### config.mk
export PLATFORM = ihp-sg13g2
export DESIGN_NAME = data_mem_requester
export DESIGN_NICKNAME = d
export VERILOG_FILES = /design/src/rtl/data_mem_requester.sv
export SDC_FILE = /design/constraint.sdc
export NUM_CORES = 1
export LEC_CHECK = 0
export ABC_AREA = 1
export ABC_CLOCK_PERIOD_IN_PS = 1400
export BUFFER_PORTS_ARGS = -buffer_cell sg13g2_buf_2
export CORE_ASPECT_RATIO = 0.6
export CORE_MARGIN = 20
export CORE_UTILIZATION = 45
export CTS_CLUSTER_SIZE = 4
export DETAILED_ROUTE_END_ITERATION = 8
export PLACE_DENSITY = 0.83
export SYNTH_ARGS = -nofsm -noshare
export SYNTH_HDL_FRONTEND = slang
export SYNTH_SLANG_ARGS = --single-unit
export TNS_END_PERCENT = 5
### constraint.sdc
create_clock -name clk -period 1.4 [get_ports clk]
set_input_delay 0.28 -clock clk [delete_from_list [all_inputs] [get_ports clk]]
set_output_delay 0.28 -clock clk [all_outputs]
set_load 0.03 [all_outputs]
### src/rtl/data_mem_requester.sv
// Load/store requester for the dataMem port: issues one access at a time and aligns/extends load data.
// Optional build macro DMR_MISALIGN_TRAP_EN reports misaligned requests through rsp_err instead of accessing memory.
module data_mem_requester #(
  parameter int ADDR_W = 64,
  parameter int XLEN   = 64,
  parameter int MEM_DW = 32,
  parameter int RD_LAT = 1
) (
  input  logic              clk,
  input  logic              rst,
  input  logic              req_valid,
  output logic              req_ready,
  input  logic              req_rw,
  input  logic [1:0]        req_size,
  input  logic              req_signed,
  input  logic [ADDR_W-1:0] req_addr,
  input  logic [XLEN-1:0]   req_wdata,
  output logic              mem_en,
  output logic              mem_rw,
  output logic [ADDR_W-1:0] mem_addr,
  output logic [XLEN-1:0]   mem_wdata,
  output logic [3:0]        mem_be,
  input  logic [MEM_DW-1:0] mem_rdata,
  output logic              rsp_valid,
  input  logic              rsp_ready,
  output logic [XLEN-1:0]   rsp_data,
  output logic              rsp_err
);

  typedef enum logic [1:0] {
    S_IDLE,
    S_ISSUE,
    S_WAIT,
    S_RESP
  } state_e;

  localparam logic [1:0] SZ_BYTE = 2'b00;
  localparam logic [1:0] SZ_HALF = 2'b01;
  localparam logic [2:0] RD_LAT_C = 3'(RD_LAT);

  state_e              state_q;
  logic                store_q;
  logic [1:0]          size_q;
  logic                signed_q;
  logic [1:0]          lane_q;
  logic [2:0]          cnt_q;
  logic                req_ready_q;
  logic                mem_en_q;
  logic                mem_rw_q;
  logic [ADDR_W-1:0]   mem_addr_q;
  logic [XLEN-1:0]     mem_wdata_q;
  logic [3:0]          mem_be_q;
  logic                rsp_valid_q;
  logic [XLEN-1:0]     rsp_data_q;

  logic [ADDR_W-1:0]   mem_addr_d;
  logic [MEM_DW-1:0]   wword_d;
  logic [XLEN-1:0]     mem_wdata_d;
  logic [3:0]          mem_be_d;
  logic [MEM_DW-1:0]   rd_byte_sh;
  logic [MEM_DW-1:0]   rd_half_sh;
  logic [XLEN-1:0]     load_data_d;
  logic                unused_wdata_hi;

  // Only the low word of store data ever reaches the memory lanes.
  assign unused_wdata_hi = ^req_wdata[XLEN-1:MEM_DW];

  assign mem_addr_d = {req_addr[ADDR_W-1:2], 2'b00};

  // NOTE: every signal driven in always_comb gets a default first so no latch is inferred.
  always_comb begin
    wword_d  = req_wdata[MEM_DW-1:0];
    mem_be_d = 4'b1111;
    case (req_size)
      SZ_BYTE: begin
        wword_d  = {24'b0, req_wdata[7:0]} << {req_addr[1:0], 3'b000};
        mem_be_d = 4'b0001 << req_addr[1:0];
      end
      SZ_HALF: begin
        wword_d  = {16'b0, req_wdata[15:0]} << {req_addr[1], 4'b0000};
        mem_be_d = 4'b0011 << {req_addr[1], 1'b0};
      end
      default: begin
        wword_d  = req_wdata[MEM_DW-1:0];
        mem_be_d = 4'b1111;
      end
    endcase
    mem_wdata_d = {{(XLEN-MEM_DW){1'b0}}, wword_d};
  end

  assign rd_byte_sh = mem_rdata >> {lane_q, 3'b000};
  assign rd_half_sh = mem_rdata >> {lane_q[1], 4'b0000};

  always_comb begin
    load_data_d = '0;
    case (size_q)
      SZ_BYTE: load_data_d = {{(XLEN-8){signed_q & rd_byte_sh[7]}}, rd_byte_sh[7:0]};
      SZ_HALF: load_data_d = {{(XLEN-16){signed_q & rd_half_sh[15]}}, rd_half_sh[15:0]};
      default: load_data_d = {{(XLEN-MEM_DW){signed_q & mem_rdata[MEM_DW-1]}}, mem_rdata};
    endcase
  end

`ifdef DMR_MISALIGN_TRAP_EN
  logic misaligned;
  logic rsp_err_q;

  assign misaligned = (req_size == SZ_HALF) ? req_addr[0]
                    : (req_size == SZ_BYTE) ? 1'b0
                    : (req_addr[1:0] != 2'b00);
  assign rsp_err = rsp_err_q;
`else
  assign rsp_err = 1'b0;
`endif

  // NOTE: sequential state uses non-blocking assignments so every register sees pre-edge values.
  always_ff @(posedge clk) begin
    if (rst) begin
      state_q     <= S_IDLE;
      store_q     <= 1'b0;
      size_q      <= 2'b00;
      signed_q    <= 1'b0;
      lane_q      <= 2'b00;
      cnt_q       <= 3'd0;
      req_ready_q <= 1'b0;
      mem_en_q    <= 1'b0;
      mem_rw_q    <= 1'b0;
      mem_addr_q  <= '0;
      mem_wdata_q <= '0;
      mem_be_q    <= 4'b0000;
      rsp_valid_q <= 1'b0;
      rsp_data_q  <= '0;
`ifdef DMR_MISALIGN_TRAP_EN
      rsp_err_q   <= 1'b0;
`endif
    end else begin
      case (state_q)
        S_IDLE: begin
          req_ready_q <= 1'b1;
          if (req_valid && req_ready_q) begin
            req_ready_q <= 1'b0;
            store_q     <= req_rw;
            size_q      <= req_size;
            signed_q    <= req_signed;
            lane_q      <= req_addr[1:0];
`ifdef DMR_MISALIGN_TRAP_EN
            if (misaligned) begin
              // Trapped requests never touch memory; the error response is ready next cycle.
              state_q     <= S_RESP;
              rsp_valid_q <= 1'b1;
              rsp_err_q   <= 1'b1;
              rsp_data_q  <= '0;
            end else
`endif
            begin
              state_q     <= S_ISSUE;
              mem_en_q    <= 1'b1;
              mem_rw_q    <= req_rw;
              mem_addr_q  <= mem_addr_d;
              mem_wdata_q <= req_rw ? mem_wdata_d : '0;
              mem_be_q    <= req_rw ? mem_be_d : 4'b0000;
            end
          end
        end

        S_ISSUE: begin
          mem_en_q <= 1'b0;
          if (store_q) begin
            state_q     <= S_RESP;
            rsp_valid_q <= 1'b1;
            rsp_data_q  <= '0;
          end else begin
            state_q <= S_WAIT;
            cnt_q   <= 3'd1;
          end
        end

        S_WAIT: begin
          // cnt_q numbers the cycles after the enable pulse; read data is valid on the last one.
          if (cnt_q == RD_LAT_C) begin
            state_q     <= S_RESP;
            rsp_valid_q <= 1'b1;
            rsp_data_q  <= load_data_d;
          end else begin
            cnt_q <= cnt_q + 3'd1;
          end
        end

        S_RESP: begin
          if (rsp_ready) begin
            state_q     <= S_IDLE;
            rsp_valid_q <= 1'b0;
            req_ready_q <= 1'b1;
`ifdef DMR_MISALIGN_TRAP_EN
            rsp_err_q   <= 1'b0;
`endif
          end
        end

        default: state_q <= S_IDLE;
      endcase
    end
  end

  assign req_ready = req_ready_q;
  assign mem_en    = mem_en_q;
  assign mem_rw    = mem_rw_q;
  assign mem_addr  = mem_addr_q;
  assign mem_wdata = mem_wdata_q;
  assign mem_be    = mem_be_q;
  assign rsp_valid = rsp_valid_q;
  assign rsp_data  = rsp_data_q;

endmodule

==> out/metrics.csv <==
stage,metric,value,unit
setup_path,R2R Setup Slk,0.14,ns
placed_design,gpl congestion,0.5359,
grt,total track usage,0.1015,
final_layout,fraction of layout instances using a drive strength above 1,0.2960,
sta,Worst-Margin Slew,0.2959,ns
sta,Post-Route Skew,0.004461,ns
detailed_routing,DR WL/cell,25.72,um
final_layout,Post-Layout Cell Count,1436,
detailed_routing,via count,7208,
setup_path,most frequent CP cell,buf_2,
sta,period utilization,0.9300,
detailed_routing,Avg Vias per Cell,5.019,
hold_path,min-delay src,req_addr[23],
outcome,failing checks,max-fanout violations,
grt,first-pass GRT wire length,53.62,mm
sta,crit path time final,1.302,ns
setup_path,CP max-delay cell,dfrbpq_1,
detailed_routing,Residual DRC,0,
power,pwr/cell area,771.3,nW/um^2
placed_design,number of buffers added on ports,301,
grt,antenna violations before repair,0,
floorplan,total I/O pin count,369,
sta,count of final setup violators,0,
hold_path,worst hold stages,3,
detailed_routing,1st-pass router iterations,4,
setup_path,Crit Reg-Reg Endpoint,rsp_data[19]$_SDFFE_PP0P_,
setup_path,arrival time at the worst endpoint,1.02,ns
setup_path,Worst Path Required,1.12,ns
clocking,CTS HTree Levels,5,
clocking,CTS tree,built,
power,total power,14.65,mW
floorplan,Tapcells,0,
sta,max-fanout violation count,1,
synthesis,average size of a mapped cell,14.86,sq um
power,Lkg Pwr,789.8,nW
power,VDD IR-drop max,25.22,mV
setup_path,CP Max Fanout,8,
synthesis,Mapped Area,13720,sq um
synthesis,most common flop cell mapped by yosys,dfrbpq_1,
synthesis,simple-gate share of the synthesized area,0.1687,
detailed_routing,Max Used Layer,Metal4,
detailed_routing,Metal4 Wirelength,953,um
sta,final slew viol count,0,
final_layout,P&R area growth vs syn,38.44,%
synthesis,complex-gate fraction of the synthesized area,0.1781,
sta,Min Hold Slack,0.07776,ns
hold_path,Hold Crit Class,in -> reg,
detailed_routing,DR WL Metal3,14.54,mm
synthesis,"FF+latch count, synth",145,
setup_path,Reg-to-Reg Start,cnt_q[0]$_SDFFE_PP0P_,
clocking,Clock Latency Late Sink,0.36,ns
clocking,clk buf depth,3,
setup_path,Worst Setup Start Kind,register,
synthesis,main combinational cell family by area after synthesis,compound AO/OA/AOI/OAI gates,
sta,Slew HR,0.8820,
clocking,CTS root buffer,buf_8,
setup_path,CP peak stage delay,0.23,ns
floorplan,Die Ht,175.2,um
clocking,cts bufs inserted,49,
run,Max-Cap Viols,0,
synthesis,count of cell types in the netlist,26,
final_layout,"most common cell after layout, fill and taps aside",buf_2,
floorplan,core area,29780,sq um
grt,largest net degree at the start of global routing,17,
grt,Overflow after GRT,0,
detailed_routing,"wirelength, routed",36.93,mm
sta,Max Clock Freq,768.1,MHz
synthesis,synth warn,1,
detailed_routing,Detail Route Antenna Nets,0,
floorplan,die footprint,46500,sq um
detailed_routing,wire length on Metal2,21.43,mm
setup_path,Crit. End Element,output port,
floorplan,Initial Util,0.4605,
setup_path,worst path cell trace,"buf_2, buf_1, buf_2",
outcome,status,"complete, but fails checks",
synthesis,XOR/XNOR Fraction of Synth Area,0,
synthesis,mux share of post-synthesis cell area,0.01058,
synthesis,"Seq/Total Area, Yosys",0.5180,
hold_path,Hold EP,mem_addr[23]$_SDFFE_PP0P_,
final_layout,Final #Nets,1591,
placed_design,post-DP HPWL,30.64,mm
clocking,post-cts hold buffer count,0,
floorplan,die width,265.4,um
detailed_routing,DR iter-0 viols,339,
clocking,# clock sinks,145,
synthesis,Post-Synthesis Cells,923,
setup_path,kind of critical path,reg -> out,
final_layout,antenna fix cells,0,
grt,vias in the first global route,7471,
clocking,clock slew at reported path FFs,0.03,ns
placed_design,Post-Place Cells,1373,
final_layout,most frequent cells in the layout,"buf_2 (312), nand2_1 (185), dfrbpq_1 (145), tiehi (145), a21oi_1 (131)",
sta,Hold Fails Final Rpt,0,
clocking,"Setup Fix Bufs, Post-CTS",0,
floorplan,row count,35,
setup_path,reg2reg path depth,8,
-- registers in the layout, indices dropped and copies added (netlist names), 2 cells and up --
signal and flops:
cnt_q 3, lane_q 2, mem_addr 62, mem_be 4, mem_wdata 32, rsp_data 33, size_q 2, state_q 2
-- synthesized netlist by cell type (all sizes together), types with 8 or more instances --
| library cell | n | share of area |
|---|---|---|
| nand2 | 211 | 0.12 |
| dfrbpq | 145 | 0.52 |
| a21oi | 141 | 0.097 |
| buf | 124 | 0.081 |
| inv | 101 | 0.042 |
| o21ai | 85 | 0.056 |
| a22oi | 30 | 0.024 |
| nor2 | 26 | 0.016 |
| nand3 | 22 | 0.015 |
| nand2b | 14 | 0.0093 |
| mux2 | 8 | 0.011 |
| nor2b | 8 | 0.0058 |
-- through the flow --
stage | setup WS (ns) | TNS [ns] | area, sq um | utilization
floorplan | 0.3725 | 0 | 15010 | -
global placement | 0.1342 | 0 | 17370 | 0.5833
detailed placement | -0.2573 | -4.211 | 17390 | 0.5838
CTS | 0.02707 | 0 | 18980 | 0.6372
global route | -0.003241 | -0.003241 | 18990 | 0.6375
finish | 0.09803 | 0 | 18990 | 0.6375
-- cell families after synthesis --
logic type	after synthesis
other	2
AND/OR/NAND/NOR	286
buffers and inverters	225
flip-flops	145
multiplexers	8
AO/OA/AOI/OAI	257
-- layer usage --
| metal | global-route usage | up-vias |
|---|---|---|
| Metal1 | - | 3867 |
| Metal2 | 0.2682 | 3212 |
| Metal3 | 0.1490 | 129 |
| Metal4 | 0.001303 | 0 |
| Metal5 | 0 | - |
-- cell type report --
class,instances,area [sq um]
flip-flops and latches,145,7103
multi-input cells,551,4906
clock buffers,49,1504
repair buffers,395,3504
tie cells,180,1306
clock inverters,15,81.65
inverters,101,582.4
fillers,1596,10800
-- where the power goes --
part	internal, mW	switching [mW]
combinational	1.02	1.94
clock	3.42	1.51
sequential	6.49	0.265
-- worst max-delay path by stage --
stage	start	endpoint	slack (ns)	cells past startpoint
2_1_floorplan	req_ready$_SDFFE_PP0P_	mem_wdata[21]$_SDFFE_PP0P_	0.37	9
3_3_place_gp	state_q[0]$_SDFFE_PP0P_	rsp_data[27]$_SDFFE_PP0P_	0.13	9
3_5_place_dp	req_valid	mem_addr[28]$_SDFFE_PP0P_	-0.26	10
4_1_cts	rsp_data[62]$_SDFFE_PP0P_	rsp_data[54]	0.03	3
5_1_grt	cnt_q[0]$_SDFFE_PP0P_	rsp_data[19]$_SDFFE_PP0P_	-0.003	8
6_report	rsp_data[62]$_SDFFE_PP0P_	rsp_data[53]	0.1	3
-- what timing repair did --
| item | CTS | global route |
|---|---|---|
| pin swaps | 0 | 0 |
| setup endpoints to repair | 19 | 22 |
| resized for setup | 5 | 4 |
-- critical path: cells and delay by family (launching register included) --
kind	cells	cell delay (ns)
DFF	1	0.23
buffers and inverters	3	0.43
No activity file was read; power rests on OpenSTA's default activity.
